Note: the PDK is modified. The flow below ran on ASAP7 with modified .lib files, in which the cells' delays, pin capacitances and power were randomly rescaled. The results are therefore not those of the original ASAP7. The other PDK files (.lef, .gds, wire RC) are unchanged.

--- config.mk ---
export PLATFORM = asap7
export DESIGN_NAME = prog_loader
export DESIGN_NICKNAME = d
export VERILOG_FILES = /design/src/rtl/prog_loader.sv
export SDC_FILE = /design/constraint.sdc
export NUM_CORES = 1
export LEC_CHECK = 0
export ABC_AREA = 1
export BC_NLDM_LIB_FILES = /design/modified/asap7sc7p5t_AO_RVT_FF_nldm_211120.lib /design/modified/asap7sc7p5t_INVBUF_RVT_FF_nldm_220122.lib /design/modified/asap7sc7p5t_OA_RVT_FF_nldm_211120.lib /design/modified/asap7sc7p5t_SIMPLE_RVT_FF_nldm_211120.lib /design/modified/asap7sc7p5t_SEQ_RVT_FF_nldm_220123.lib
export BUFFER_PORTS_ARGS = -buffer_cell BUFx4_ASAP7_75t_R
export CORE_MARGIN = 1
export CORE_UTILIZATION = 40
export CORNER = BC
export DETAILED_ROUTE_END_ITERATION = 7
export GPL_ROUTABILITY_DRIVEN = 0
export REMOVE_ABC_BUFFERS = 1
export SYNTH_ARGS = -nofsm -noshare
export SYNTH_HDL_FRONTEND = slang
export SYNTH_SLANG_ARGS = --single-unit
--- constraint.sdc ---
# times in ps, capacitances in fF
create_clock -name clk -period 400 [get_ports clk]
set_clock_uncertainty 5 [all_clocks]
set_input_delay 40 -clock clk [delete_from_list [all_inputs] [get_ports clk]]
set_output_delay 40 -clock clk [all_outputs]
set_load 1 [all_outputs]
--- src/rtl/prog_loader.sv ---
// rtl/prog_loader.sv - boot-time program loader and core-reset sequencer
// Takes a length-prefixed little-endian byte stream, writes words to imem, then releases the core.
module prog_loader #(
  parameter int IMEM_DEPTH = 256,
  parameter int ADDR_W     = 8
) (
  input  logic              clk,
  input  logic              rst,
  input  logic              rx_valid,
  input  logic [7:0]        rx_data,
  output logic              rx_ready,
  input  logic              load_req,
  output logic              imem_we,
  output logic [ADDR_W-1:0] imem_addr,
  output logic [31:0]       imem_wdata,
  output logic              core_rst,
  output logic              busy,
  output logic              done,
  output logic              err
);

  typedef enum logic [2:0] {HDR0, HDR1, DATA, RUN, ERR} state_t;

  state_t            state, state_nx;
  logic [7:0]        cnt_lo;
  logic [ADDR_W:0]   count;
  logic [ADDR_W:0]   word_idx;
  logic [ADDR_W:0]   word_nx;
  logic [1:0]        byte_cnt;
  logic [23:0]       partial;
  logic [15:0]       hdr_n;
  logic              accept;

  assign accept  = rx_valid & rx_ready;
  assign hdr_n   = {rx_data, cnt_lo};
  assign word_nx = word_idx + 1'b1;

  always_ff @(posedge clk) begin
    if (rst) state <= HDR0;
    else     state <= state_nx;
  end

  always_comb begin
    state_nx = state;
    rx_ready = 1'b0;
    core_rst = 1'b1;
    busy     = 1'b0;
    done     = 1'b0;
    err      = 1'b0;
    case (state)
      HDR0: begin
        rx_ready = 1'b1;
        if (accept) state_nx = HDR1;
      end
      HDR1: begin
        rx_ready = 1'b1;
        busy     = 1'b1;
        if (accept) begin
          if (hdr_n == 16'd0)                   state_nx = RUN;
          else if (hdr_n > 16'(IMEM_DEPTH))     state_nx = ERR;
          else                                  state_nx = DATA;
        end
      end
      DATA: begin
        rx_ready = 1'b1;
        busy     = 1'b1;
        // Leave only once the final word's write pulse has been issued.
        if (imem_we && (word_nx == count)) state_nx = RUN;
      end
      RUN: begin
        core_rst = 1'b0;
        done     = 1'b1;
        if (load_req) state_nx = HDR0;
      end
      ERR: begin
        err = 1'b1;
      end
      default: state_nx = HDR0;
    endcase
  end

  always_ff @(posedge clk) begin
    if (rst) begin
      cnt_lo     <= '0;
      count      <= '0;
      word_idx   <= '0;
      byte_cnt   <= '0;
      partial    <= '0;
      imem_we    <= 1'b0;
      imem_addr  <= '0;
      imem_wdata <= '0;
    end else begin
      imem_we <= 1'b0;
      if (imem_we) word_idx <= word_nx;
      case (state)
        HDR0: if (accept) cnt_lo <= rx_data;
        HDR1: if (accept) count <= hdr_n[ADDR_W:0];
        DATA: begin
          if (accept) begin
            byte_cnt <= byte_cnt + 2'd1;
            if (byte_cnt == 2'd3) begin
              imem_we    <= 1'b1;
              imem_addr  <= word_idx[ADDR_W-1:0];
              imem_wdata <= {rx_data, partial};
            end else begin
              case (byte_cnt)
                2'd0:    partial[7:0]   <= rx_data;
                2'd1:    partial[15:8]  <= rx_data;
                default: partial[23:16] <= rx_data;
              endcase
            end
          end
        end
        RUN: begin
          if (load_req) begin
            word_idx <= '0;
            byte_cnt <= '0;
          end
        end
        default: ;
      endcase
    end
  end

endmodule

--- asap7_excerpts/config.mk ---
# Some lines of asap7/config.mk
# A value set with ?= is a default, which the design's own settings replace.
export DONT_USE_CELLS          = *x1p*_ASAP7* *xp*_ASAP7*
export DONT_USE_CELLS          += SDF* ICG*
export IO_PLACER_H             ?= M4
export IO_PLACER_V             ?= M5
export PLACE_DENSITY ?= 0.60
export MIN_ROUTING_LAYER       ?= M2
export MIN_CLK_ROUTING_LAYER   ?= M4
export MAX_ROUTING_LAYER       ?= M7
--- asap7_excerpts/tech.lef ---
# Some lines of asap7/lef/asap7_tech_1x_201209.lef
LAYER M2
  TYPE ROUTING ;
  DIRECTION HORIZONTAL ;
  WIDTH 0.018 ;
  PITCH 0.045 0.036 ;
END M2
LAYER M3
  TYPE ROUTING ;
  DIRECTION VERTICAL ;
  PITCH 0.036 ;
  WIDTH 0.018 ;
END M3
LAYER M4
  TYPE ROUTING ;
  DIRECTION HORIZONTAL ;
  PITCH 0.048 ;
  WIDTH 0.024 ;
END M4
LAYER M5
  TYPE ROUTING ;
  DIRECTION VERTICAL ;
  PITCH 0.048 ;
  WIDTH 0.024 ;
END M5
LAYER M6
  TYPE ROUTING ;
  DIRECTION HORIZONTAL ;
  PITCH 0.064 ;
  WIDTH 0.032 ;
END M6
LAYER M7
  TYPE ROUTING ;
  DIRECTION VERTICAL ;
  PITCH 0.064 ;
  WIDTH 0.032 ;
  TYPE ROUTING ;
  DIRECTION VERTICAL ;
END M7
# Some lines of asap7/lef/asap7sc7p5t_28_R_1x_220121a.lef
SITE asap7sc7p5t
  CLASS CORE ;
  SIZE 0.054 BY 0.270 ;
END asap7sc7p5t
--- asap7_excerpts/setRC.tcl ---
# Some lines of asap7/setRC.tcl
# kohm/um and fF/um, for estimates until the routed wires are extracted.
set_layer_rc -layer M2 -resistance 4.62311E-02 -capacitance 1.84542E-01
set_layer_rc -layer M3 -resistance 3.63251E-02 -capacitance 1.53955E-01
set_layer_rc -layer M4 -resistance 2.03083E-02 -capacitance 1.89434E-01
set_layer_rc -layer M5 -resistance 1.93005E-02 -capacitance 1.71593E-01
set_layer_rc -layer M6 -resistance 1.18619E-02 -capacitance 1.76146E-01
set_layer_rc -layer M7 -resistance 1.25311E-02 -capacitance 1.47030E-01
set_wire_rc -signal -resistance 3.23151E-02 -capacitance 1.73323E-01
set_wire_rc -clock -resistance 5.13971E-02 -capacitance 1.44549E-01
--- asap7_excerpts/modified/cells.lib ---
/* modified .lib: these are not the original PDK's values */
/* An excerpt, not the whole library; the values are the modified ones that the flow read. Cells:
   for some kinds of gate, the type with the most instances after synthesis of the first run. It
   also covers part of the worst setup path after synthesis of the first run. Delay tables are given
   for some arcs of that path, cut to the rows and columns near its slews and loads. The other
   tables are samples, cut to their first index points. All files have the units and conditions of
   the first. Other cells, attributes and tables are omitted. */
/* /design/modified/asap7sc7p5t_AO_RVT_FF_nldm_211120.lib (modified) */
library (asap7sc7p5t_AO_RVT_FF_nldm_211120) {
  delay_model : table_lookup;
  capacitive_load_unit (1,ff);
  leakage_power_unit : "1pW";
  time_unit : "1ps";
  voltage_unit : "1V";
  nom_voltage : 0.77;
  lu_table_template (delay_template_7x7_x1) {
    variable_1 : input_net_transition;
    variable_2 : total_output_net_capacitance;
  }
  cell (AOI21x1_ASAP7_75t_R) {
    area : 0.11664;
    leakage_power () {
      value : 171.28;
    }
    pin (Y) {
      direction : output;
      function : "(!A1 * !B) + (!A2 * !B)";
      timing () {
        related_pin : "A2";
        timing_sense : negative_unate;
        timing_type : combinational;
        cell_fall (delay_template_7x7_x1) {
          index_1 ("5, 10, 20");
          index_2 ("1.44, 2.88");
          values ( \
            "10.2514, 14.2164", \
            "11.5771, 15.5758", \
            "13.6638, 18.0987" \
          );
        }
      }
    }
    pin (A1) {
      direction : input;
      capacitance : 0.917445;
    }
    pin (A2) {
      direction : input;
      capacitance : 0.80643;
    }
    pin (B) {
      direction : input;
      capacitance : 0.918799;
    }
  }
}
/* /design/modified/asap7sc7p5t_INVBUF_RVT_FF_nldm_220122.lib (modified) */
library (asap7sc7p5t_INVBUF_RVT_FF_nldm_211120) {
  lu_table_template (delay_template_7x7_x1) {
    variable_1 : input_net_transition;
    variable_2 : total_output_net_capacitance;
  }
  power_lut_template (power_template_7x7_x1) {
    variable_1 : input_transition_time;
    variable_2 : total_output_net_capacitance;
  }
  cell (BUFx2_ASAP7_75t_R) {
    area : 0.0729;
    leakage_power () {
      value : 164.39;
    }
    pin (Y) {
      direction : output;
      function : "A";
    }
    pin (A) {
      direction : input;
      capacitance : 0.542419;
    }
  }
  cell (BUFx6f_ASAP7_75t_R) {
    area : 0.1458;
    pin (Y) {
      direction : output;
      function : "A";
      timing () {
        related_pin : "A";
        timing_sense : positive_unate;
        timing_type : combinational;
        cell_rise (delay_template_7x7_x1) {
          index_1 ("10, 20, 40");
          index_2 ("2.88, 5.76, 11.52, 23.04");
          values ( \
            "22.7043, 25.7126, 30.896, 40.4955", \
            "27.2169, 30.2602, 35.466, 45.1237", \
            "33.3992, 36.5277, 41.864, 51.5184" \
          );
        }
      }
    }
    pin (A) {
      direction : input;
      capacitance : 1.25317;
    }
  }
  cell (INVx1_ASAP7_75t_R) {
    area : 0.04374;
    leakage_power () {
      value : 70.1248;
    }
    pin (Y) {
      direction : output;
      function : "!A";
      timing () {
        related_pin : "A";
        timing_sense : negative_unate;
        timing_type : combinational;
        cell_fall (delay_template_7x7_x1) {
          index_1 ("10, 20, 40");
          index_2 ("1.44, 2.88");
          values ( \
            "8.25418, 11.8245", \
            "10.5666, 14.9333", \
            "13.5374, 19.4421" \
          );
        }
      }
      internal_power () {
        related_pin : "A";
        rise_power (power_template_7x7_x1) {
          index_1 ("5, 10, 20");
          index_2 ("0.72, 1.44");
          values ( \
            "0.117086, 0.120587", \
            "0.112733, 0.114841", \
            "0.114254, 0.115077" \
          );
        }
      }
    }
    pin (A) {
      direction : input;
      capacitance : 0.574321;
    }
  }
}
/* /design/modified/asap7sc7p5t_OA_RVT_FF_nldm_211120.lib (modified) */
library (asap7sc7p5t_OA_RVT_FF_nldm_211120) {
  lu_table_template (delay_template_7x7_x1) {
    variable_1 : input_net_transition;
    variable_2 : total_output_net_capacitance;
  }
  power_lut_template (power_template_7x7_x1) {
    variable_1 : input_transition_time;
    variable_2 : total_output_net_capacitance;
  }
  cell (OA21x2_ASAP7_75t_R) {
    area : 0.10206;
    leakage_power () {
      value : 290.063;
    }
    pin (Y) {
      direction : output;
      function : "(A1 * B) + (A2 * B)";
      timing () {
        related_pin : "A1";
        timing_sense : positive_unate;
        timing_type : combinational;
        cell_rise (delay_template_7x7_x1) {
          index_1 ("5, 10, 20");
          index_2 ("1.44, 2.88");
          values ( \
            "31.718, 36.8499", \
            "34.6817, 39.8149", \
            "40.364, 45.4443" \
          );
        }
      }
      internal_power () {
        related_pin : "B";
        when : "(!A1 * A2)";
        rise_power (power_template_7x7_x1) {
          index_1 ("5, 10, 20");
          index_2 ("1.44, 2.88");
          values ( \
            "0.218889, 0.229019", \
            "0.212941, 0.222399", \
            "0.208147, 0.214914" \
          );
        }
      }
    }
    pin (A1) {
      direction : input;
      capacitance : 0.624541;
    }
    pin (A2) {
      direction : input;
      capacitance : 0.654975;
    }
    pin (B) {
      direction : input;
      capacitance : 0.642684;
    }
  }
}
/* /design/modified/asap7sc7p5t_SIMPLE_RVT_FF_nldm_211120.lib (modified) */
library (asap7sc7p5t_SIMPLE_RVT_FF_nldm_250407) {
  lu_table_template (delay_template_7x7) {
    variable_1 : input_net_transition;
    variable_2 : total_output_net_capacitance;
  }
  cell (AND3x1_ASAP7_75t_R) {
    area : 0.08748;
    cell_leakage_power : 184.419;
    leakage_power () {
      value : 184.419;
    }
    pin (Y) {
      direction : output;
      function : "(A * B * C)";
      timing () {
        related_pin : "A";
        timing_sense : positive_unate;
        timing_type : combinational;
        cell_rise (delay_template_7x7) {
          index_1 ("5, 10, 20");
          index_2 ("0.72, 1.44");
          values ( \
            "21.1654, 24.6053", \
            "22.8528, 26.2735", \
            "26.1975, 29.6362" \
          );
        }
      }
    }
    pin (A) {
      direction : input;
      capacitance : 0.581457;
    }
    pin (B) {
      direction : input;
      capacitance : 0.545078;
    }
    pin (C) {
      direction : input;
      capacitance : 0.574421;
    }
  }
  cell (NAND2x1_ASAP7_75t_R) {
    area : 0.08748;
    cell_leakage_power : 113.916;
    leakage_power () {
      value : 113.916;
    }
    pin (Y) {
      direction : output;
      function : "(!A) + (!B)";
    }
    pin (A) {
      direction : input;
      capacitance : 1.11135;
    }
    pin (B) {
      direction : input;
      capacitance : 1.11297;
    }
  }
  cell (NAND2x2_ASAP7_75t_R) {
    area : 0.1458;
    pin (Y) {
      direction : output;
      function : "(!A) + (!B)";
      timing () {
        related_pin : "B";
        timing_sense : negative_unate;
        timing_type : combinational;
        cell_rise (delay_template_7x7) {
          index_1 ("40, 80");
          index_2 ("2.88, 5.76");
          values ( \
            "23.2601, 31.2097", \
            "31.5497, 41.9876" \
          );
        }
      }
    }
    pin (A) {
      direction : input;
      capacitance : 2.16206;
    }
    pin (B) {
      direction : input;
      capacitance : 2.28841;
    }
  }
  cell (NOR2x1_ASAP7_75t_R) {
    area : 0.08748;
    cell_leakage_power : 105.049;
    leakage_power () {
      value : 105.049;
    }
    pin (Y) {
      direction : output;
      function : "(!A * !B)";
    }
    pin (A) {
      direction : input;
      capacitance : 0.751714;
    }
    pin (B) {
      direction : input;
      capacitance : 0.761891;
    }
  }
  cell (NOR2x2_ASAP7_75t_R) {
    area : 0.1458;
    pin (Y) {
      direction : output;
      function : "(!A * !B)";
      timing () {
        related_pin : "B";
        timing_sense : negative_unate;
        timing_type : combinational;
        cell_rise (delay_template_7x7) {
          index_1 ("5, 10, 20, 40");
          index_2 ("1.44, 2.88, 5.76");
          values ( \
            "7.6127, 10.0869, 14.8469", \
            "9.35044, 11.9744, 16.7551", \
            "11.5719, 15.0476, 20.675", \
            "14.5529, 19.0585, 26.425" \
          );
        }
      }
    }
    pin (A) {
      direction : input;
      capacitance : 1.45473;
    }
    pin (B) {
      direction : input;
      capacitance : 1.53634;
    }
  }
  cell (OR5x1_ASAP7_75t_R) {
    area : 0.11664;
    cell_leakage_power : 140.969;
    leakage_power () {
      value : 140.969;
    }
    pin (Y) {
      direction : output;
      function : "(A) + (B) + (C) + (D) + (E)";
      timing () {
        related_pin : "A";
        timing_sense : positive_unate;
        timing_type : combinational;
        cell_rise (delay_template_7x7) {
          index_1 ("5, 10");
          index_2 ("0.72, 1.44");
          values ( \
            "15.3897, 18.1394", \
            "17.3399, 20.0891" \
          );
        }
      }
    }
    pin (A) {
      direction : input;
      capacitance : 0.561667;
    }
    pin (B) {
      direction : input;
      capacitance : 0.517253;
    }
    pin (C) {
      direction : input;
      capacitance : 0.515269;
    }
    pin (D) {
      direction : input;
      capacitance : 0.515671;
    }
    pin (E) {
      direction : input;
      capacitance : 0.556033;
    }
  }
  cell (XNOR2x2_ASAP7_75t_R) {
    area : 0.16038;
    cell_leakage_power : 254.702;
    leakage_power () {
      value : 254.702;
    }
    pin (Y) {
      direction : output;
      function : "(A * B) + (!A * !B)";
      timing () {
        related_pin : "A";
        timing_sense : non_unate;
        timing_type : combinational;
        cell_rise (delay_template_7x7) {
          index_1 ("5, 10");
          index_2 ("1.44, 2.88");
          values ( \
            "38.3603, 42.555", \
            "40.4978, 44.7025" \
          );
        }
      }
    }
    pin (A) {
      direction : input;
      capacitance : 0.995661;
    }
    pin (B) {
      direction : input;
      capacitance : 0.933193;
    }
  }
}
/* /design/modified/asap7sc7p5t_SEQ_RVT_FF_nldm_220123.lib (modified) */
library (asap7sc7p5t_SEQ_RVT_FF_nldm_220123) {
  lu_table_template (delay_template_7x7) {
    variable_1 : input_net_transition;
    variable_2 : total_output_net_capacitance;
  }
  power_lut_template (passive_power_template_7x1) {
    variable_1 : input_transition_time;
  }
  cell (DFFHQNx1_ASAP7_75t_R) {
    area : 0.2916;
    leakage_power () {
      value : 355.647;
    }
    pin (QN) {
      direction : output;
      function : "IQN";
      timing () {
        related_pin : "CLK";
        timing_sense : non_unate;
        timing_type : rising_edge;
        cell_rise (delay_template_7x7) {
          index_1 ("5, 10, 20");
          index_2 ("0.72, 1.44, 2.88");
          values ( \
            "56.0331, 61.5631, 70.6046", \
            "58.6441, 64.108, 73.1599", \
            "62.9002, 68.4335, 77.4734" \
          );
        }
      }
    }
    pin (CLK) {
      direction : input;
      capacitance : 0.375847;
      internal_power () {
        when : "(!D * !QN)";
        fall_power (passive_power_template_7x1) {
          index_1 ("5, 10");
          values ( \
            "0.678842, 0.673363" \
          );
        }
      }
    }
    pin (D) {
      direction : input;
      capacitance : 0.447372;
    }
    ff (IQN,IQNN) {
      clocked_on : "CLK";
      next_state : "!D";
    }
  }
}
(results with the modified .lib)
# Word-level counts from Yosys, hierarchy flattened
# Cells that the tools add are included.
# Widths: inputs -> output; s select.
[word_totals]
ff_bits = 96
input_bits = 12
out_inout_bits = 46
elab_cells = 68
[classes]
add_sub_neg = 2
n_lt_le_gt_ge = 1
eq_ne = 12
muxes = 19
n_bitwise = 6
n_reduce_logical = 17
[ops]
columns = ["cell", "n"]
rows = [
  ["$mux 9", 3],
  ["$mux 3", 6],
  ["$gt 16x9->1 const B", 1],
  ["$logic_not 16->1", 1],
  ["$pmux 3 s5", 1],
  ["$reduce_and 4->1", 3],
  ["$ne 2x2->1 const B", 5],
  ["$add 9x1->9 const B", 1],
  ["$eq 9x9->1", 1],
  ["$eq 3x2->1 const B", 2],
  ["$mux 1", 6],
  ["$reduce_and 3->1", 2],
  ["$reduce_or 3->1", 2],
  ["$not 1->1", 5],
  ["$reduce_and 5->1", 1],
  ["$mux 2", 2],
  ["$pmux 2 s2", 1],
  ["$reduce_and 2->1", 2],
  ["$reduce_or 2->1", 2],
  ["$eq 3x1->1 const B", 1],
  ["$eq 3x3->1 const B", 1],
  ["$logic_not 3->1", 1],
  ["$add 2x1->2 const B", 1],
  ["$eq 2x1->1 const B", 1],
  ["other kinds (5)", 5],
]

# Longest topological paths before layout
# Gate-level depths: netlist of the first run.
[logic_depth]
word_depth = 6
ltp_mapped = 14
ltp_nobuf = 13

# Least setup slack after synthesis of the first run
# No wires, ideal clock.
[synth_path]
path_type = "reg-to-reg"
start = "register word_idx[0]"
end = "register state[2]"
setup_time_ps = 25.1
arrival_ps = 283.5
t_required_ps = 369.9
path_slack_ps = 86.5
path_stages_with_launch = 14
path_buffers = 1
synth_period_minus_slack_ps = 313.5
cell_sequence = "DFFHQNx1 -> BUFx6f -> NOR2x2 -> NAND2x2 -> NOR2x2 -> AOI21x1 -> INVx1 -> AOI21x1 -> NOR2x1 -> NOR2x1 -> AOI21x1 -> NOR2x2 -> AOI21x1 -> NOR2x2"
[synth_between]
elab_chain_cells = 5
[synth_lines]
columns = ["element", "line_no", "source"]
rows = [
  ["from (decl)", "27", "logic [ADDR_W:0] word_idx;"],
  ["from (signal assigned)", "94", "if (imem_we) word_idx <= word_nx;"],
  ["$add 9x1->9", "36", "assign word_nx = word_idx + 1'b1;"],
  ["$eq 9x9->1", "68", "if (imem_we && (word_nx == count)) state_nx = RUN;"],
  ["$logic_and 1x1->1", "68", ""],
  ["$ne 2x2->1 (no source line)", "-", ""],
  ["$reduce_and 5->1 (no source line)", "-", ""],
  ["to (signal assigned)", "40", "else state <= state_nx;"],
  ["to (decl)", "24", "state_t state, state_nx;"],
]
# No other way between the ends.
# A chain may end at the register's enable or synchronous reset.

# Final worst setup path of the first run
[layout_path]
start = "register state[2]"
end = "register imem_addr[3]"
[layout_between]
elab_chain_cells = 5
word_cells_on_any_way = 7
classes_between = "eq/ne: 2; mux: 1; bitwise: 1; reduce/logical: 3"
[layout_lines]
columns = ["element", "line_no", "source"]
rows = [
  ["$eq 3x2->1 (tied with other cells)", "50, 95", ""],
  ["$reduce_or 3->1 (no source line)", "-", ""],
  ["$mux 1", "50", "case (state)"],
  ["$and 1x1->1", "34", "assign accept = rx_valid & rx_ready;"],
  ["$reduce_and 3->1 (no source line) *", "-", ""],
  ["to (signal assigned)", "103", "imem_addr <= word_idx[ADDR_W-1:0];"],
  ["to (decl)", "14", "output logic [ADDR_W-1:0] imem_addr,"],
]
# Every way passes the cells marked *; elsewhere a longest branch is shown, timed or not.

# Cells and area after synthesis of the first run, for the excerpt's cell types
[synth_cell_usage]
columns = ["lib_cell", "n", "area_um2"]
rows = [
  ["OA21x2", 172, 17.554],
  ["INVx1", 124, 5.424],
  ["DFFHQNx1", 96, 27.994],
  ["NOR2x1", 36, 3.149],
  ["AOI21x1", 15, 1.750],
  ["AND3x1", 12, 1.050],
  ["BUFx2", 12, 0.875],
  ["NAND2x1", 9, 0.787],
  ["NOR2x2", 8, 1.166],
  ["BUFx6f", 5, 0.729],
  ["OR5x1", 2, 0.233],
  ["XNOR2x2", 1, 0.160],
  ["NAND2x2", 1, 0.146],
  ["types not in the excerpt (13)", 41, 5.511],
  ["all cells", 534, 66.529],
]

# Slew, load and delay along the worst setup path after synthesis of the first run
# No wires, ideal clock.
[synth_path_start]
path_type = "reg-to-reg"
launch_clk_at_ps = 0.0
[synth_arcs]
columns = ["lib_cell", "arc", "edges", "in_slew_ps", "fanout", "load_fF", "arc_delay_ps", "out_arrival_ps"]
rows = [
  ["DFFHQNx1", "CLK->QN", "rise->rise", 0.0, 1, 1.25, 57.6, 57.6],
  ["BUFx6f", "A->Y", "rise->rise", 26.8, 8, 7.32, 33.8, 91.4],
  ["NOR2x2", "A->Y", "rise->fall", 20.0, 8, 9.51, 26.7, 118.1],
  ["NAND2x2", "B->Y", "fall->rise", 45.7, 2, 3.29, 25.6, 143.7],
  ["NOR2x2", "A->Y", "rise->fall", 29.6, 6, 5.31, 23.2, 166.9],
  ["AOI21x1", "A2->Y", "fall->rise", 28.9, 1, 0.57, 15.3, 182.2],
  ["INVx1", "A->Y", "rise->fall", 22.7, 2, 1.48, 11.1, 193.3],
  ["AOI21x1", "A1->Y", "fall->rise", 13.4, 1, 0.73, 11.7, 204.9],
  ["NOR2x1", "A->Y", "rise->fall", 20.7, 1, 0.75, 13.7, 218.6],
  ["NOR2x1", "A->Y", "fall->rise", 14.4, 1, 0.91, 11.7, 230.3],
  ["AOI21x1", "A1->Y", "rise->fall", 12.4, 2, 2.52, 16.5, 246.8],
  ["NOR2x2", "B->Y", "fall->rise", 22.8, 2, 2.34, 14.3, 261.1],
  ["AOI21x1", "A2->Y", "rise->fall", 18.3, 1, 1.53, 13.6, 274.7],
  ["NOR2x2", "B->Y", "fall->rise", 17.8, 1, 0.45, 8.8, 283.5],
]
[synth_path_end]
arrival_ps = 283.5
t_required_ps = 369.9
path_slack_ps = 86.5

(results with the modified .lib)
==> results.yml, run 1 <==
sta:
  drv_slew: 0
  fin_crit_sh_pct: 96.8
  tightest_slew_ps: 112
  finalHoldViolCount: 0
  slew_headroom_pct: 65.0
  rsz0062_at_grt: "no"
  tns_ps: 0
  max_freq_ghz: 2.58
  min_period_ps: 387
  setup_viol: 0
detailed_routing:
  drtPass1Iterations: 2
  ant_nets: 0
  routed-wl-m4_um: 74
  routed-wl-m3_um: 574
  wl_um: 1230
  drt_iter0_drc: 116
  routedWlPerCell_um: 1.78
  vias: 4390
  vias_per_cell: 6.33
  remaining_drc_errors: 0
  m2_length_um: 540
synthesis:
  syn_area_per_cell_um2: 0.125
  synth.largest_area_cell: "DFFHQNx1"
  synth_top_area_share_pct: 42.1
  synthDistinctLibCells: 26
  yosys_warnings: 1
  synth-seq-cells: 96
  ys_seq_area_share_pct: 42.1
  syn_inst: 534
  syn_area_um2: 66.5
  synthTopCellsByArea: "DFFHQNx1 (42%), OA21x2 (26%), INVx1 (8.2%), NOR2x1 (4.7%), NOR3x1 (2.9%)"
place:
  hpwlAfterDp_um: 898
  port_buffers: 57
  place_area_um2: 73.5
clocking:
  cts_buffers: 9
  path_clk_slew_ps: 32
  clock-sinks: 96
  htree_levels: 3
  postCtsSetupBuffers: 0
  tritoncts: "built"
  clockRootBuffer: "BUFx4"
  clk_path_buf_depth: 2
  cts_resized: 0
  clk_latency_ps: 89
global_route:
  use_m2_pct: 16.6
  grt.m4_usage_pct: 1.76
  use_m3_pct: 13.3
  grt_max_degree: 42
  top_usage_layer: "M2"
  grt_pass1_vias: 4230
  grt_pass1_wl_um: 2030
  overflow: 0
  grt_use_total_pct: 7.05
setup_path:
  crit_path_top_delay_cell: "DFFHQNx1"
  worst_ep_arrival_time_ps: 455
  crit_family: "buffers and inverters"
  cpPeakStageDelay_ps: 85
  cpMostUsedCell: "INVx1"
  startpoint_type: "register"
  cp_num_buf_inv: 3
  crit_required_ps: 468
  cp_cell_sequence: "INVx1 -> NOR2x2 -> AND3x1 -> AND3x4 -> INVx1 -> BUFx3 -> OA21x2"
  end_kind: "register"
  cp_max_fo: 41
  crit_type: "reg2reg"
floorplanning:
  ios: 58
  die_w_um: 14.9
  die_h_um: 14.9
  dieArea_um2: 222
  start_util_pct: 40.8
  fp.coreArea_um2: 163
  rows: 47
cells_and_area:
  diodes: 0
  area_delta_synth_final_pct: 13.8
  fin_nets: 607
  drive_above_1_share_pct: 47.6
  fin_area_um2: 75.7
power:
  p_leak_nw: 124
  design_power_total_mw: 0.573
  ir_worst_vdd_uv: 1590
  powerDensity_mw_per_mm2: 7560
worst_hold_path:
  hp-class: "in2reg"
job:
  drv_cap: 0
status:
  status: "finished, final reports clean"
synth_stat cells:
| cell | n |
|---|---|
| INVx3 | 1 |
| AO31x2 | 1 |
| BUFx3 | 8 |
| DFFHQNx1 | 96 |
| AOI211x1 | 2 |
| BUFx2 | 12 |
| AOI21x1 | 15 |
| NOR3x2 | 2 |
| NOR2x2 | 8 |
| NAND2x2 | 1 |
| OR3x1 | 1 |
| XNOR2x2 | 1 |
| OA211x2 | 4 |
| AND2x2 | 3 |
| BUFx6f | 5 |
| INVx1 | 124 |
| AND3x4 | 1 |
| AND3x1 | 12 |
| NOR3x1 | 12 |
| OA21x2 | 172 |
| AO21x1 | 3 |
| NOR2x1 | 36 |
| NAND2x1 | 9 |
| OR5x1 | 2 |
| AND4x1 | 2 |
| NAND3x1 | 1 |
state kept, by name (all words and copies together) (netlist names):
| name | cells |
|---|---|
| imem_wdata | 32 |
| partial | 24 |
| count | 9 |
| word_idx | 9 |
| cnt_lo | 8 |
| imem_addr | 8 |
| state | 3 |
| byte_cnt | 2 |
| imem_we | 1 |
layout by cell type (no fill, tap or decap):
master and count:
NOR3x1 12, OA211x2 4, AOI21x1 15, OR5x1 2, NAND2x2 1, AND2x2 3, OR3x1 1, NOR3x2 2
AO21x1 3, AND4x1 2, INVx3 4, NOR2x2 8, BUFx6f 3, BUFx3 3, NOR2x1 36, AO31x2 1
NAND2x1 9, INVx1 123, INVx5 1, AND3x1 12, AOI211x1 2, XNOR2x2 1, NAND3x1 1, INVx2 2
AND3x4 1, BUFx4 66, BUFx2 13, OA21x2 172, DFFHQNx1 96
final timing paths:
path                        to  cells after the start  slack (ps)        start
setup / recovery  imem_addr[3]                      7          13     state[2]
hold / removal     partial[19]                      3          19   rx_data[3]
setup reg to reg  imem_addr[3]                      7          13     state[2]
hold reg to reg    word_idx[6]                      1          67  word_idx[6]
layout make-up:
cell class / instances / area, µm²
Multi-Input combinational cell: 288 / 30.7
Tap cell: 94 / 2.74
Sequential cell: 96 / 28.0
Timing Repair Buffer: 75 / 7.39
Fill cell: 862 / 87.3
Inverter: 125 / 5.51
Clock inverter: 5 / 0.379
Clock buffer: 10 / 0.991
metal layers:
layer | share of wire [%] | vias up
M1 | - | 1817
M2 | 44 | 2371
M3 | 47 | 157
M4 | 6.0 | 45
M5 | 3.4 | 0
M6 | 0 | 0
M7 | 0 | -
what timing repair did:
action	4_1_cts	5_1_grt
hold endpoints to repair	45	0
hold buffers	12	0
setup endpoints to repair	0	1
power by group:
group / internal (mW) / switching (mW) / total (mW)
logic: 0.0305 / 0.0365 / 0.0671
registers: 0.346 / 0.00514 / 0.351
clock network: 0.0545 / 0.100 / 0.155
worst register-to-register path, delay by kind of cell (launching register included):
family | cells | stage delay, ps
flip-flops | 1 | 85
AND/OR/NAND/NOR | 3 | 106
AO/OA/AOI/OAI | 1 | 50
buffers and inverters | 3 | 125
cell families after synthesis:
logic type	count (synthesis)	synth area share, %
buf+inv	150	11.7
compound gates	197	31.0
simple gates	90	15.0
xor+xnor	1	0.241
flops	96	42.1
through the flow:
step	worst slack [ps]	hold slack [ps]	util [%]	cells
after floorplan	12.7	25.7	-	509
after global placement	18.0	61.2	45.1	666
after detailed placement	9.47	61.1	45.1	666
after CTS	15.0	15.1	46.4	693
after global routing	0.554	13.1	46.4	693
final	12.9	18.7	46.4	693
Note: power is estimated with default switching activity, not from simulation.
==> run 2, diff against run 1 <==
Settings changed: GPL_TIMING_DRIVEN from default to 0.
(results with the modified .lib)
==> run 2 against run 1 <==
Effect of this change: sequential power about the same; sequential share of layout area rose by 0.078 points; clock power rose by 8%; power rose by 2.3%; critical path depth fell by 1; cell area decreased by 0.21%; wire length fell by 1.6%; largest power group unchanged.
==> results.yml, run 2 (synthesized netlist as in run 1, its figures left out) <==
detailed_routing:
  highest_layer: "M5"
  wl_um: 1210
  routed-wl-m4_um: 73
  vias: 4424
  remaining_drc_errors: 0
  ant_nets: 0
  drtPass1Iterations: 2
  vias_per_cell: 6.42
  drt_iter0_drc: 99
  routed-wl-m3_um: 548
  routedWlPerCell_um: 1.76
  m2_length_um: 545
floorplanning:
  fp.coreArea_um2: 163
  dieArea_um2: 222
  die_h_um: 14.9
  ios: 58
  rows: 47
  die_w_um: 14.9
  start_util_pct: 40.8
setup_path:
  cp_cell_sequence: "INVx1 -> NOR2x2 -> AND3x1 -> AND3x4 -> INVx3 -> OA21x2"
  cp_max_fo: 41
  cp-endpoint: "imem_wdata[9]"
  worst_ep_arrival_time_ps: 460
  reg2reg_from: "state[2]"
  cpPeakStageDelay_ps: 87
  r2r-end: "imem_wdata[9]"
  crit_type: "reg2reg"
  cp_num_buf_inv: 2
  rr_worst_depth: 6
  cp-startpoint: "state[2]"
  crit_required_ps: 481
  crit_family: "simple AND/OR/NAND/NOR gates"
  startpoint_type: "register"
  end_kind: "register"
  crit_path_top_delay_cell: "DFFHQNx1"
  reg2reg_slack_ps: 21
  cp.depth: 6
cells_and_area:
  drive_above_1_share_pct: 47.4
  fin_util_pct: 46.3
  fin_area_um2: 75.6
  area_delta_synth_final_pct: 13.6
  regMostFlops: "imem_wdata"
  fin_nets: 602
  reg.largest.list: "imem_wdata (32), partial (24)"
  layout_commonest_cell: "OA21x2"
  diodes: 0
  final_cell_mix: "OA21x2 (172), INVx1 (122), DFFHQNx1 (96), BUFx4 (66), NOR2x1 (36)"
  largest_reg_flops: 32
sta:
  max_freq_ghz: 2.64
  tightest_slew_ps: 113
  fin_crit_sh_pct: 94.8
  slew_headroom_pct: 64.7
  setup_viol: 0
  drv_slew: 0
  worst_slack_ps: 21.0
  rsz0062_at_grt: "no"
  holdWs_ps: 17.6
  finalHoldViolCount: 0
  min_period_ps: 379
place:
  pre_cts_slack_ps: -56.0
  place_area_um2: 73.1
  port_buffers: 57
  hpwlAfterDp_um: 846
global_route:
  grt_use_total_pct: 6.91
  grt_max_degree: 52
  grt_pass1_vias: 4164
  overflow: 0
  grt_pass1_wl_um: 2010
power:
  p_comb_share_pct: 11.4
  powerDensity_mw_per_mm2: 7750
  switching_power_mw: 0.151
  ir_worst_vdd_uv: 2150
  p_seq_share_pct: 60.0
  pwr-share-clk_pct: 28.6
  p_int_mw: 0.435
  p_leak_nw: 123
  swShare_pct: 25.7
clocking:
  htree_levels: 3
  tritoncts: "built"
  clk_path_buf_depth: 2
  clock-sinks: 96
  path_clk_slew_ps: 33
  clockRootBuffer: "BUFx4"
  cts_buffers: 9
  clk_latency_ps: 90
job:
  drv_cap: 0
worst_hold_path:
  hp-class: "in2reg"
status:
  status: "finished, final reports clean"
[run 2: cell count changes in the layout (fill, tap and decap cells not counted)]
| cell | delta |
|---|---|
| INVx2 | -1 |
| INVx3 | +1 |
| BUFx16f | +1 |
| INVx6 | +3 |
| INVx1 | -1 |
| BUFx3 | -3 |
| BUFx6f | -3 |
| INVx5 | -1 |
[run 2: repair_timing]
item / 4_1_cts / 5_1_grt
pin swaps: 0 / 0
gates cloned: 0 / 0
hold endpoints to repair: 45 / 0
setup endpoints to repair: 40 / 34
resized for setup: 1 / 1
setup buffers: 0 / 0
hold buffers: 12 / 0
[run 2: through the flow]
stage	instances	total power [mW]	setup TNS (ps)
floorplan	509	0.414	0
global placement	660	0.430	-2983
detailed placement	661	0.430	-2086
CTS	689	0.590	0
global route	689	0.604	0
finish	689	0.586	0
[run 2: worst reg2reg max path: stages, from the launching register on]
cell and delay (ps):
DFFHQNx1 87, INVx1 22, NOR2x2 17, AND3x1 39, AND3x4 65, INVx3 53
OA21x2 90
[run 2: power by group through the flow]
| stage | registers, mW | clock network (mW) | logic (mW) |
|---|---|---|---|
| 2_1_floorplan | 0.364 | 0 | 0.0505 |
| 4_1_cts | 0.351 | 0.172 | 0.0676 |
| 5_1_grt | 0.352 | 0.181 | 0.0714 |
| 3_3_place_gp | 0.364 | 0 | 0.0653 |
| 6_report | 0.351 | 0.167 | 0.0670 |
| 3_5_place_dp | 0.364 | 0 | 0.0651 |
[run 2: layout make-up]
class | instances | area, µm²
Clock buffer | 10 | 0.991
Tap cell | 94 | 2.74
Multi-Input combinational cell | 288 | 30.7
Clock inverter | 6 | 0.569
Sequential cell | 96 | 28.0
Timing Repair Buffer | 70 | 7.01
Fill cell | 858 | 87.5
Inverter | 125 | 5.54
[run 2: how the worst min path moves through the flow]
| stage | startpoint | slack, ps | cells after the start | to |
|---|---|---|---|---|
| 2_1_floorplan | rst | 26 | 1 | state[2] |
| 3_3_place_gp | word_idx[6] | 61 | 1 | word_idx[6] |
| 3_5_place_dp | word_idx[6] | 61 | 1 | word_idx[6] |
| 4_1_cts | rx_data[6] | 15 | 3 | partial[14] |
| 5_1_grt | rx_data[6] | 12 | 3 | partial[14] |
| 6_report | rx_data[6] | 18 | 3 | partial[22] |
[run 2: routing by layer]
metal | up-vias | global-route usage, %
M7 | - | 0
M6 | 0 | 0
M5 | 0 | 2.84
M4 | 45 | 1.52
M3 | 177 | 12.4
M2 | 2393 | 17.1
M1 | 1809 | -
==> run 3, diff against run 2 <==
Settings changed: CORE_UTILIZATION 40 to 43, SETUP_SLACK_MARGIN from default to 5.0.
(results with the modified .lib)
==> run 3 against run 2 <==
Effect of this change: highest routed layer unchanged; clock-buffer cell count increased by 1; critical endpoint is now imem_wdata[8]; setup slack got worse by 0.79 ps; wire length decreased by 2.0%; critical path depth unchanged; sequential power about the same; via count decreased by 1.4%; register-to-register slack about the same.
==> results.yml, run 3 (synthesized netlist as in run 1, its figures left out) <==
cells_and_area:
  fin_area_um2: 75.3
  regMostFlops: "imem_wdata"
  drive_above_1_share_pct: 47.3
  fillers: 835
  layout_commonest_cell: "OA21x2"
  fin_nets: 602
  area_delta_synth_final_pct: 13.3
  largest_reg_flops: 32
  final_cell_mix: "OA21x2 (172), INVx1 (122), DFFHQNx1 (96), BUFx4 (66), NOR2x1 (36)"
  diodes: 0
  reg.largest.list: "imem_wdata (32), partial (24)"
worst_hold_path:
  hold_path_end: "partial[14]"
  holdPathStages: 3
  min_from: "rx_data[6]"
  hp-class: "in2reg"
job:
  drv_cap: 0
sta:
  rsz0062_at_grt: "no"
  worst_slack_ps: 20.2
  fin_crit_sh_pct: 95.0
  holdWs_ps: 16.5
  tightest_slew_ps: 128
  finalHoldViolCount: 0
  slew_headroom_pct: 60.0
  tns_ps: 0
  drv_slew: 0
  setup_viol: 0
  max_freq_ghz: 2.63
  min_period_ps: 380
floorplanning:
  dieArea_um2: 208
  die_w_um: 14.4
  start_util_pct: 44.3
  fp.coreArea_um2: 150
  die_h_um: 14.4
  rows: 45
  ios: 58
clocking:
  cts_buffers: 9
  tritoncts: "built"
  clockRootBuffer: "BUFx4"
  clock-sinks: 96
  htree_levels: 3
  clk_latency_ps: 89
  clk_path_buf_depth: 2
  postCtsSetupBuffers: 0
  path_clk_slew_ps: 34
detailed_routing:
  drt_iter0_drc: 47
  ant_nets: 0
  drtPass1Iterations: 3
  routedWlPerCell_um: 1.74
  m2_length_um: 541
  vias: 4362
  routed-wl-m4_um: 64
  vias_per_cell: 6.38
  routed-wl-m3_um: 535
  wl_um: 1190
  remaining_drc_errors: 0
global_route:
  overflow: 0
  grt_max_degree: 43
  grt_use_total_pct: 7.22
  grt_pass1_vias: 4144
  grt_pass1_wl_um: 1950
power:
  p_comb_share_pct: 11.6
  p_int_mw: 0.437
  ir_worst_vdd_uv: 2030
  powerDensity_mw_per_mm2: 7700
  switching_power_mw: 0.143
  p_leak_nw: 123
  pwr-share-clk_pct: 27.8
  swShare_pct: 24.6
  p_seq_share_pct: 60.5
place:
  place_area_um2: 73.0
  pre_cts_slack_ps: -53.6
  port_buffers: 57
  hpwlAfterDp_um: 798
setup_path:
  r2r-end: "imem_wdata[8]"
  reg2reg_slack_ps: 20
  startpoint_type: "register"
  reg2reg_from: "state[2]"
  crit_type: "reg2reg"
  cp_max_fo: 41
  rr_worst_depth: 6
  end_kind: "register"
  worst_ep_arrival_time_ps: 461
  crit_required_ps: 481
status:
  status: "finished, final reports clean"
## run 3: cell count changes in the layout (fill, tap and decap cells not counted)
cell	before	now
INVx4	0	1
INVx6	3	0
INVx5	0	1
BUFx5	0	1
INVx3	5	4
## run 3: layout make-up
cell class,instances,area [µm²],area share [%]
multi-input cells,288,30.7,40.8
flip-flops and latches,96,28.0,37.2
repair buffers,70,7.01,9.31
inverters,125,5.54,7.35
well taps,90,2.62,3.48
clock buffers,11,1.11,1.47
clock inverters,4,0.335,0.445
## run 3: critical path, stage by stage (launching register included)
cell      delay [ps]
DFFHQNx1          86
INVx1             21
NOR2x2            17
AND3x1            39
AND3x4            64
INVx3             51
OA21x2            67
## run 3: worst max-delay path by stage
stage / start / endpoint / slack (ps)
finish: state[2] / imem_wdata[8] / 20
global route: state[2] / imem_wdata[8] / 5
global placement: state[2] / imem_wdata[10] / -51
CTS: state[2] / imem_wdata[8] / 12
detailed placement: state[2] / imem_wdata[27] / -54
floorplan: state[2] / imem_addr[0] / 13
## run 3: timing repair
action                                  CTS  global route
hold buffers                             12             0
hold endpoints to repair                 42             0
resized for setup                         1             1
endpoints found under the setup margin   40            40
## run 3: metal layers
layer | part of all wire (%) | vias to the layer above | track usage (%)
M1 | - | 1808 | -
M2 | 46 | 2353 | 17.7
M3 | 45 | 155 | 13.1
M4 | 5.4 | 46 | 1.53
M5 | 3.9 | 0 | 3.18
M6 | 0 | 0 | 0
M7 | 0 | - | 0
## run 3: power groups by stage
stage	logic, mW	registers [mW]	clock network (mW)
floorplan	0.0505	0.364	0
global placement	0.0655	0.364	0
detailed placement	0.0653	0.364	0
CTS	0.0679	0.351	0.165
global route	0.0715	0.352	0.174
finish	0.0674	0.351	0.161
## run 3: per-stage QoR
stage          total power [mW]  util [%]  std cells
2_1_floorplan             0.414         -        509
3_3_place_gp              0.430      48.4        656
3_5_place_dp              0.430      48.6        657
4_1_cts                   0.584      50.1        684
5_1_grt                   0.597      50.2        684
6_report                  0.580      50.2        684
